File: config.mk
export PLATFORM = ihp-sg13g2
export DESIGN_NAME = sram_access_arbiter
export DESIGN_NICKNAME = d
export VERILOG_FILES = /design/src/rtl/sram_access_arbiter_pkg.sv /design/src/rtl/sram_access_arbiter_rr_arbiter2.sv /design/src/rtl/sram_access_arbiter.sv
export SDC_FILE = /design/constraint.sdc
export NUM_CORES = 1
export LEC_CHECK = 0
export ABC_AREA = 1
export BUFFER_PORTS_ARGS = -buffer_cell sg13g2_buf_2
export CORE_MARGIN = 20
export CORE_UTILIZATION = 54
export CTS_CLUSTER_DIAMETER = 200
export DETAILED_ROUTE_END_ITERATION = 7
export PLACE_DENSITY = 0.84
export RECOVER_POWER = 50
export SETUP_SLACK_MARGIN = 0.5
export SLEW_MARGIN = 40
export SYNTH_ARGS = -nofsm -noshare
export SYNTH_HDL_FRONTEND = slang
export SYNTH_SLANG_ARGS = --single-unit
File: constraint.sdc
create_clock -name clk -period 2.4 [get_ports clk]
set_input_delay 0.12 -clock clk [delete_from_list [all_inputs] [get_ports clk]]
set_output_delay 0.12 -clock clk [all_outputs]
set_load 0.05 [all_outputs]
File: src/rtl/sram_access_arbiter_pkg.sv
// Shared definitions for the SRAM access arbiter: FSM state encodings,
// arbitration mode selectors and the watchdog counter sizing helper.
package sram_access_arbiter_pkg;

    // Arbiter FSM states (2-bit, kept as plain constants for legacy tools)
    localparam logic [1:0] ST_IDLE    = 2'd0;
    localparam logic [1:0] ST_ACCESS  = 2'd1;
    localparam logic [1:0] ST_RELEASE = 2'd2;

    // Arbitration policies
    localparam int PRIO_RR    = 0;
    localparam int PRIO_FIXED = 1;

    // Width of the watchdog counter: it must hold the value 'limit', and is
    // never narrower than one bit so a disabled watchdog still elaborates.
    function automatic int cnt_width(input int limit);
        if (limit < 2) begin
            return 1;
        end else begin
            return $clog2(limit + 1);
        end
    endfunction

endpackage

File: src/rtl/sram_access_arbiter_rr_arbiter2.sv
// Two-request grant logic with the last-grant history register.
// Round-robin mode hands a tie to the port that was not served last;
// fixed mode always hands a tie to port 0. A lone requester always wins.
module rr_arbiter2
    import sram_access_arbiter_pkg::*;
#(
    parameter int PRIO_MODE = PRIO_RR
)
(
    input  logic       clk,
    input  logic       rst,
    input  logic [1:0] req,
    input  logic       update,
    output logic [1:0] grant
);

    localparam bit FIXED_PRIO = (PRIO_MODE == PRIO_FIXED);

    logic       last_grant_r;
    logic [1:0] grant_s;

    // Pick this cycle's winner from the live requests and the grant history
    always_comb begin
        grant_s = 2'b00;
        case (req)
            2'b01: grant_s = 2'b01;
            2'b10: grant_s = 2'b10;
            2'b11: begin
                if (FIXED_PRIO) begin
                    grant_s = 2'b01;
                end else if (last_grant_r) begin
                    grant_s = 2'b01;
                end else begin
                    grant_s = 2'b10;
                end
            end
            default: grant_s = 2'b00;
        endcase
    end

    assign grant = grant_s;

    // Record the served port when a grant is committed; reset favours port 0
    always_ff @(posedge clk or negedge rst) begin
        if (!rst) begin
            last_grant_r <= 1'b1;
        end else if (update && (grant_s != 2'b00)) begin
            last_grant_r <= grant_s[1];
        end else begin
            last_grant_r <= last_grant_r;
        end
    end

endmodule

File: src/rtl/sram_access_arbiter.sv
// Shares one SRAM controller between the MEM-stage data port (port 0) and the
// instruction/loader port (port 1). A granted request is latched and held
// stable on the controller interface until the controller reports ready (or
// the watchdog aborts), then the enables drop for one RELEASE cycle while the
// granted port sees a single done pulse with its read data.
module sram_access_arbiter
    import sram_access_arbiter_pkg::*;
#(
    parameter int ADDR_W    = 32,
    parameter int DATA_W    = 32,
    parameter int TIMEOUT   = 63,
    parameter int PRIO_MODE = PRIO_RR
)
(
    input  logic              clk,
    input  logic              rst,
    input  logic              rd_en0,
    input  logic              wr_en0,
    input  logic [ADDR_W-1:0] addr0,
    input  logic [DATA_W-1:0] wdata0,
    output logic [DATA_W-1:0] rdata0,
    output logic              done0,
    output logic              err0,
    output logic              freeze0,
    input  logic              rd_en1,
    input  logic              wr_en1,
    input  logic [ADDR_W-1:0] addr1,
    input  logic [DATA_W-1:0] wdata1,
    output logic [DATA_W-1:0] rdata1,
    output logic              done1,
    output logic              err1,
    output logic              freeze1,
    output logic              mem_rd_en,
    output logic              mem_wr_en,
    output logic [ADDR_W-1:0] mem_addr,
    output logic [DATA_W-1:0] mem_wdata,
    input  logic              mem_ready,
    input  logic [DATA_W-1:0] mem_rdata,
    output logic              timeout_flag
);

    localparam int              CNT_W     = cnt_width(TIMEOUT);
    localparam logic [CNT_W-1:0] CNT_ONE   = CNT_W'(1);
    localparam logic [CNT_W-1:0] CNT_MAX   = {CNT_W{1'b1}};
    localparam logic [CNT_W-1:0] TIMEOUT_C = CNT_W'(TIMEOUT);
    localparam bit              WDOG_EN   = (TIMEOUT != 0);

    logic [1:0]        state_r;
    logic              port_r;      // granted port of the access in flight
    logic              op_wr_r;     // access in flight is a write
    logic              issue_r;     // first ACCESS cycle, controller ready is stale
    logic [CNT_W-1:0]  cnt_r;       // ACCESS cycles elapsed, starting at 1

    logic [1:0]        req_s;
    logic [1:0]        grant_s;
    logic              idle_s;
    logic              sel_rd_s;
    logic              sel_wr_s;
    logic [ADDR_W-1:0] sel_addr_s;
    logic [DATA_W-1:0] sel_wdata_s;
    logic              complete_s;
    logic              abort_s;

    assign idle_s = (state_r == ST_IDLE);

    rr_arbiter2 #(
        .PRIO_MODE (PRIO_MODE)
    ) u_arb (
        .clk    (clk),
        .rst    (rst),
        .req    (req_s),
        .update (idle_s),
        .grant  (grant_s)
    );

    // Collapse each port to a request bit and steer the winner's command
    always_comb begin
        req_s = {(rd_en1 | wr_en1), (rd_en0 | wr_en0)};
        if (grant_s[1]) begin
            sel_rd_s    = rd_en1;
            sel_wr_s    = wr_en1;
            sel_addr_s  = addr1;
            sel_wdata_s = wdata1;
        end else begin
            sel_rd_s    = rd_en0;
            sel_wr_s    = wr_en0;
            sel_addr_s  = addr0;
            sel_wdata_s = wdata0;
        end
    end

    // Decide whether the access in flight finishes or is aborted this cycle
    always_comb begin
        complete_s = 1'b0;
        abort_s    = 1'b0;
        if (state_r == ST_ACCESS) begin
            if (!issue_r && mem_ready) begin
                complete_s = 1'b1;
            end else if (WDOG_EN && (cnt_r == TIMEOUT_C)) begin
                abort_s = 1'b1;
            end else begin
                complete_s = 1'b0;
                abort_s    = 1'b0;
            end
        end else begin
            complete_s = 1'b0;
            abort_s    = 1'b0;
        end
    end

    // Main FSM: grant, hold the controller command stable, then release
    always_ff @(posedge clk or negedge rst) begin
        if (!rst) begin
            state_r   <= ST_IDLE;
            port_r    <= 1'b0;
            op_wr_r   <= 1'b0;
            issue_r   <= 1'b0;
            cnt_r     <= {CNT_W{1'b0}};
            mem_rd_en <= 1'b0;
            mem_wr_en <= 1'b0;
            mem_addr  <= {ADDR_W{1'b0}};
            mem_wdata <= {DATA_W{1'b0}};
        end else begin
            case (state_r)
                ST_IDLE: begin
                    if (grant_s != 2'b00) begin
                        state_r   <= ST_ACCESS;
                        port_r    <= grant_s[1];
                        op_wr_r   <= sel_wr_s;
                        issue_r   <= 1'b1;
                        cnt_r     <= CNT_ONE;
                        // a simultaneous read and write request is a write
                        mem_wr_en <= sel_wr_s;
                        mem_rd_en <= sel_rd_s & ~sel_wr_s;
                        mem_addr  <= sel_addr_s;
                        mem_wdata <= sel_wdata_s;
                    end else begin
                        state_r   <= ST_IDLE;
                        mem_rd_en <= 1'b0;
                        mem_wr_en <= 1'b0;
                    end
                end
                ST_ACCESS: begin
                    issue_r <= 1'b0;
                    if (cnt_r != CNT_MAX) begin
                        cnt_r <= cnt_r + CNT_ONE;
                    end else begin
                        cnt_r <= cnt_r;
                    end
                    if (complete_s || abort_s) begin
                        state_r   <= ST_RELEASE;
                        mem_rd_en <= 1'b0;
                        mem_wr_en <= 1'b0;
                    end else begin
                        state_r   <= ST_ACCESS;
                    end
                end
                ST_RELEASE: begin
                    state_r   <= ST_IDLE;
                    mem_rd_en <= 1'b0;
                    mem_wr_en <= 1'b0;
                end
                default: begin
                    state_r   <= ST_IDLE;
                    issue_r   <= 1'b0;
                    mem_rd_en <= 1'b0;
                    mem_wr_en <= 1'b0;
                end
            endcase
        end
    end

    // Per-port completion pulses, read data capture and the sticky abort flag
    always_ff @(posedge clk or negedge rst) begin
        if (!rst) begin
            done0        <= 1'b0;
            done1        <= 1'b0;
            err0         <= 1'b0;
            err1         <= 1'b0;
            rdata0       <= {DATA_W{1'b0}};
            rdata1       <= {DATA_W{1'b0}};
            timeout_flag <= 1'b0;
        end else begin
            done0 <= (complete_s | abort_s) & ~port_r;
            done1 <= (complete_s | abort_s) &  port_r;
            err0  <= abort_s & ~port_r;
            err1  <= abort_s &  port_r;

            if (abort_s) begin
                timeout_flag <= 1'b1;
            end else begin
                timeout_flag <= timeout_flag;
            end

            if (abort_s && !port_r) begin
                rdata0 <= {DATA_W{1'b0}};
            end else if (complete_s && !port_r && !op_wr_r) begin
                rdata0 <= mem_rdata;
            end else begin
                rdata0 <= rdata0;
            end

            if (abort_s && port_r) begin
                rdata1 <= {DATA_W{1'b0}};
            end else if (complete_s && port_r && !op_wr_r) begin
                rdata1 <= mem_rdata;
            end else begin
                rdata1 <= rdata1;
            end
        end
    end

    // Stall each requester from request until its own done pulse
    assign freeze0 = (rd_en0 | wr_en0) & ~done0;
    assign freeze1 = (rd_en1 | wr_en1) & ~done1;

endmodule

==> results of run 1 <==
-- layout by cell type, fill, tap and decap left out --
cell type	netlist	routed
a22oi_1	1	1
inv_1	54	67
xnor2_1	1	1
nor2_1	64	63
buf_8	8	36
nand4_1	2	2
a21oi_1	5	4
nand2b_1	1	1
nand2_2	125	126
a21oi_2	0	1
nor2_2	11	12
dlygate4sd3_1	0	145
a21o_1	2	2
o21ai_1	9	9
nor2b_1	1	1
nor2b_2	4	4
nand2_1	285	284
nand3_1	69	69
buf_1	9	208
buf_16	6	16
buf_2	17	180
dfrbpq_1	147	147
-- worst max-delay path, stage by stage, from the launching register on --
cell and delay [ns]:
dfrbpq_1 0.19, a21oi_1 0.15, nor2_1 0.09, inv_1 0.10, nand2_1 0.09, nor2_2 0.27
buf_1 0.29, nand2_1 0.13, nand3_1 0.07, dlygate4sd3_1 0.41
-- kinds of logic (layout without fill, tap and decap cells) --
logic type | count (synthesis) | count (layout) | synth area share [%]
and+or+nand+nor | 562 | 562 | 36.1
DFF | 147 | 147 | 54.9
buffers and inverters | 96 | 652 | 7.65
AOI/OAI and AO/OA | 17 | 17 | 1.25
xor gates and xnor gates | 1 | 1 | 0.111
-- state kept, by name, summed over array words and instances, names as in the netlist, 2 cells and up --
name       flops
cnt_r          6
mem_addr      32
rdata0        32
mem_wdata     32
rdata1        32
state_r        2
-- power by group --
group          switching [mW]  total, mW  internal (mW)
clock                   0.958       2.95           1.99
combinational            3.41       5.16           1.75
sequential              0.460       5.28           4.82
-- synth_stat cells (all sizes together) --
master and count:
dfrbpq 147, a21o 2, nor2b 5, a22oi 1, o21ai 9, inv 54
nand2 410, xnor2 1, a21oi 5, nand2b 1, nand3 69, buf 42
nor2 75, nand4 2
-- through the flow --
stage                     cells  setup WS (ns)
after global placement     1169          0.795
after CTS                  1371          0.509
final                      1379          0.485
after global routing       1379          0.419
after floorplan             823           1.28
after detailed placement   1169          0.731
-- repair_timing --
item	CTS	global route
endpoints found under the setup margin	0	56
gates resized for setup	0	8
hold buffers	140	5
setup buffers	0	3
endpoints found under the hold margin	85	6
-- final cells by class --
class / count / area, µm²
Clock buffer: 49 / 1500
Clock inverter: 13 / 70.8
Fill cell: 817 / 3940
Inverter: 54 / 294
Multi-Input combinational cell: 580 / 4920
Sequential cell: 147 / 7200
Timing Repair Buffer: 536 / 5580
-- metal layers --
| layer | up-vias | share of wire [%] | track usage [%] |
|---|---|---|---|
| Metal2 | 3922 | 47 | 37.5 |
| Metal1 | 3738 | - | - |
| Metal4 | 26 | 12 | 2.29 |
| Metal5 | - | 0.34 | 0 |
| Metal3 | 705 | 41 | 22.4 |
-- worst paths after layout --
kind | startpoint | endpoint | depth (start not counted)
min in group asynchronous | rst | rdata0[21] | 2
worst min register to register | rdata0[9] | rdata0[9] | 2
worst min-delay path | mem_rdata[10] | rdata1[10] | 5
worst max-delay path | u_arb.last_grant_r | mem_wdata[10] | 9
max in group asynchronous | rst | mem_addr[0] | 5
worst max register to register | u_arb.last_grant_r | mem_wdata[10] | 9
==> qor.log, run 1 <==
[sta] slew of the pin with the lowest slew margin 0.330 ns
[run_status] violated checks max-fanout violations
[detailed_routing] detailed-route vias per instance 6.08
[logic_synthesis] syn avg cell area 15.9 µm²
[flow_run] reported max-cap violation count 0
[floorplanning] initial core utilization 55.8%
[sta] final hold violation count 0
[cts] clock tree root buffer cell buf_8
[final_layout] post-route cell area 19600 µm²
[worst_setup_path] WS Path Type reg2reg
[worst_setup_path] startpoint type of the worst setup path flip-flop
[cts] number of buffers created by CTS 49
[worst_setup_path] critical-path maximum fanout 8
[placed_design] Port Buf Inserts 303
[sta] Slew headroom 86.8%
[sta] Hold Slack 0.0162 ns
[final_layout] share of post-route cells with drive strength above 1 27.2%
[logic_synthesis] Yosys warning count 1
[sta] setup TNS 0 ns
[final_layout] diode count 0
[detailed_routing] total Metal4 wirelength after detailed routing 5.55 mm
[detailed_routing] initial drt markers 891
[pwr] total power consumption of the routed design 13.4 mW
[detailed_routing] post-route antenna net violation count 0
[detailed_routing] routed wire length 47.0 mm
[detailed_routing] final routed DRC violation total 0
[floorplanning] placeable core area 23500 µm²
[placed_design] cell area after placement 15800 µm²
[sta] maximum clock frequency 0.522 GHz
[final_layout] number of nets in the layout 1535
[sta] setup repair after global routing missed its margin false
[floorplanning] Die Y 196 µm
[logic_synthesis] cell taking the most area after synthesis dfrbpq_1
[worst_setup_path] Worst R2R Setup Slack 0.48 ns
[logic_synthesis] flops & latches, synth 147
[sta] final worst-path cycle share 79.8%
[sta] Final setup violation count 0
[detailed_routing] router iterations before antenna repair 5
[global_route] largest net degree at the start of global routing 17
[logic_synthesis] Synth cell types 21
[floorplanning] die footprint 38300 µm²
[cts] clock transition at the register clock pins on the worst setup and hold paths after CTS 0.03 ns
[global_route] GR Util All Layers 15.0%
[global_route] number of global-route vias before repair 8165
[cts] number of clock sinks 147
[sta] clk_skew 0.00995 ns
[global_route] grt total ovfl 0
[logic_synthesis] part of the Yosys area used for sequential elements 54.9%
[floorplanning] total number of tap cells 0
[floorplanning] Die Wd 196 µm
[cts] TritonCTS clock tree done
[worst_setup_path] Arr. time, crit path 2.16 ns
[placed_design] routability congestion estimate from global placement 0.604
[logic_synthesis] number of nets in the synthesized netlist 990
[global_route] first-pass GRT wire length 65.1 mm
[pwr] Leak 453 nW
[placed_design] detailed-placement wirelength estimate 25.6 mm
[pwr] worst voltage drop across the vdd grid 0.00912 V
[worst_setup_path] critical path capture point type flip-flop
[sta] number of max-fanout violations in the final report 1
[detailed_routing] routed wirelength normalized by instance count 34.1 µm
[min_path] hold crit path type in2reg
[pwr] pwr dens 684 nW/µm²
[worst_setup_path] endpoint required time on the critical path 2.65 ns
[detailed_routing] wire length on Metal3 19.3 mm
[floorplanning] Top Ports 304
[run_status] outcome finished with violations
[detailed_routing] via count of the routed design 8391
[logic_synthesis] Cells after Synth 823
[cts] H-tree levels 5
[final_layout] growth of design area from synthesis to finish 49.3%
[logic_synthesis] post-synthesis instance area 13100 µm²
[cts] Bufs on Longest Clock Path 3
[floorplanning] Row Count 40
[logic_synthesis] Synth top area share 54.9%
[final_layout] Finished Core Util 83.2%
[sta] count of final max-slew check failures 0
[sta] Tmin final 1.92 ns
[cts] worst skew pair latency 0.38 ns
[detailed_routing] post-route Metal2 wirelength 22.0 mm
[logic_synthesis] top cells by area in the synthesized netlist dfrbpq_1 55%, nand2_1 16%, nand2_2 10%, nand3_1 4.8%, nor2_1 3.5%
[global_route] initial antenna violation count 0
No activity file was read; power rests on OpenSTA's default activity.
==> inputs of run 2 (changes only) <==
CORE_UTILIZATION = 51   (was 54)
PLACE_DENSITY = 0.8   (was 0.84)
clock period = 1.9 ns   (was 2.4 ns; I/O delays follow)
==> run 2 against run 1 <==
The run still ends with max-fanout violations unresolved; global-route usage shrank 1.1 points; critical endpoint is now mem_wdata[23]; routed wire length down 3.6%; combinational power grew 11%; die area rose by 4.7%; largest cell class unchanged; sequential cell count is the same; non-clock buffer count increased by 28.
==> qor.log, run 2 (synthesis results as in run 1) <==
[floorplanning] Die Wd 200 µm [+2.3%]
[global_route] number of global-route vias before repair 8064 [-1.2%]
[detailed_routing] routed wire length 45.3 mm [-3.6%]
[pwr] total power consumption of the routed design 16.0 mW [+20%]
[sta] setup repair after global routing missed its margin true
[sta] clk_skew 0.00772 ns [-0.00223 ns]
[detailed_routing] detailed-route vias per instance 5.91 [-2.9%]
[floorplanning] Row Count 41 [+2.5%]
[detailed_routing] initial drt markers 782 [-12%]
[final_layout] Finished Core Util 80.9% [-2.4 points]
[floorplanning] Top Ports 304 [unchanged]
[sta] final hold violation count 0 [unchanged]
[placed_design] Port Buf Inserts 303 [unchanged]
[sta] Slew headroom 88.7% [+1.9 points]
[pwr] worst voltage drop across the vdd grid 0.0116 V [+28%]
[detailed_routing] routed wirelength normalized by instance count 32.2 µm [-5.5%]
[flow_run] reported max-cap violation count 0 [unchanged]
[placed_design] routability congestion estimate from global placement 0.554 [-8.2%]
[placed_design] detailed-placement wirelength estimate 25.9 mm [+0.93%]
[final_layout] diode count 0 [unchanged]
[global_route] initial antenna violation count 0 [unchanged]
[final_layout] commonest non-fill, non-tap cell in the layout nand2_1
[sta] maximum clock frequency 0.724 GHz [+39%]
[worst_setup_path] critical-path maximum fanout 8 [unchanged]
[final_layout] share of post-route cells with drive strength above 1 32.2% [+5.0 points]
[sta] setup TNS 0 ns [unchanged]
[pwr] pwr dens 800 nW/µm² [+17%]
[min_path] hold crit path type in2reg
[detailed_routing] via count of the routed design 8310 [-0.97%]
[cts] clock transition at the register clock pins on the worst setup and hold paths after CTS 0.03 ns [about the same]
[run_status] violated checks max-fanout violations
[sta] slew of the pin with the lowest slew margin 0.282 ns [-0.0476 ns]
[worst_setup_path] startpoint type of the worst setup path flip-flop
[floorplanning] placeable core area 24800 µm² [+5.3%]
[cts] H-tree levels 5 [unchanged]
[final_layout] top library cells by usage in the layout, fill and taps aside 284 x nand2_1, 255 x buf_2, 156 x dlygate4sd3_1
[floorplanning] total number of tap cells 0 [unchanged]
[sta] number of max-fanout violations in the final report 1 [unchanged]
[cts] Bufs on Longest Clock Path 3 [unchanged]
[sta] final worst-path cycle share 72.7% [-7.1 points]
[cts] number of buffers created by CTS 49 [unchanged]
[floorplanning] Die Y 200 µm [+2.3%]
[cts] clock tree root buffer cell buf_8
[detailed_routing] post-route antenna net violation count 0 [unchanged]
[cts] number of clock sinks 147 [unchanged]
[run_status] outcome finished with violations
[final_layout] sequential cell area 7200 µm² [unchanged]
[global_route] first-pass GRT wire length 62.1 mm [-4.5%]
[final_layout] growth of design area from synthesis to finish 52.8%
[worst_setup_path] Arr. time, crit path 1.62 ns [-0.54 ns]
[detailed_routing] router iterations before antenna repair 5 [unchanged]
[floorplanning] initial core utilization 52.9% [-2.8 points]
[floorplanning] die footprint 40100 µm² [+4.7%]
[final_layout] fillers 849 [+3.9%]
[final_layout] number of nets in the layout 1563 [+1.8%]
[detailed_routing] final routed DRC violation total 0 [unchanged]
[worst_setup_path] critical path capture point type flip-flop
[sta] count of final max-slew check failures 0 [unchanged]
[placed_design] setup slack at placement 0.373 ns [-0.358 ns]
[global_route] GR Util All Layers 14.0% [-1.1 points]
[worst_setup_path] WS Path Type reg2reg
[sta] Final setup violation count 0 [unchanged]
[worst_setup_path] endpoint required time on the critical path 2.14 ns [-0.51 ns]
[pwr] Leak 521 nW [+15%]
[sta] Tmin final 1.38 ns [-0.534 ns]
[sta] final worst setup slack 0.519 ns [+0.0340 ns]
[cts] TritonCTS clock tree done
[global_route] largest net degree at the start of global routing 17 [unchanged]
[cts] worst skew pair latency 0.37 ns [about the same]
[global_route] grt total ovfl 0 [unchanged]
[final_layout] multi-input gate area in the final layout 4920 µm² [-0.11%]
## run 2: changes by cell type in the layout (fill, tap and decap cells not counted)
cell	delta
a21oi_1	+1
a21oi_2	-1
buf_1	-62
buf_2	+75
buf_4	+4
dlygate4sd3_1	+11
## run 2: area by class of cell
type	count	share of cell area [%]
flip-flops and latches	147	35.9
repair buffers	564	30.2
multi-input cells	580	24.5
clock buffers	49	7.51
inverters	54	1.47
clock inverters	13	0.353
## run 2: power breakdown
group	internal, mW	switching [mW]
clock	2.51	1.15
sequential	6.09	0.562
combinational	1.63	4.10
total	10.2	5.81
## run 2: path summary, 6_finish.rpt
check | startpoint | to | slack [ns] | depth (start not counted)
worst min register to register | timeout_flag | timeout_flag | 0.29 | 1
worst max-delay path | u_arb.last_grant_r | mem_wdata[23] | 0.52 | 9
worst max register to register | u_arb.last_grant_r | mem_wdata[23] | 0.52 | 9
min in group asynchronous | rst | mem_wdata[30] | 0.14 | 1
worst min-delay path | mem_rdata[6] | rdata1[6] | 0.002 | 5
max in group asynchronous | rst | rdata0[22] | 1.03 | 4
## run 2: per-stage QoR
step | instances | hold WS [ns] | instance area (µm²)
detailed placement | 1174 | 0.280 | 15800
finish | 1407 | 0.00204 | 20000
global route | 1407 | 0.00638 | 20000
global placement | 1174 | 0.276 | 15800
CTS | 1398 | 0.00210 | 20000
floorplan | 823 | 0.192 | 13100
## run 2: worst max-delay path: stages (launching register included)
cell      delay (ns)
dfrbpq_1        0.18
a21oi_1         0.13
nor2_1          0.11
inv_1           0.08
nand2_1         0.08
nor2_2          0.11
buf_1           0.15
buf_1           0.21
nand2_1         0.12
nand3_1         0.08
## run 2: repair_timing
item,CTS,global route
setup buffers,6,9
endpoints found under the hold margin,116,0
endpoints found under the setup margin,95,112
pin swaps,1,1
hold buffers,156,0
gates resized for setup,5,21
gates cloned,0,0
## run 2: per-layer routing
layer	vias to the layer above	track usage [%]	wire length (µm)
Metal5	-	0.176	284
Metal4	33	1.51	4380
Metal3	551	20.8	19100
Metal2	3928	35.0	21600
Metal1	3798	-	-
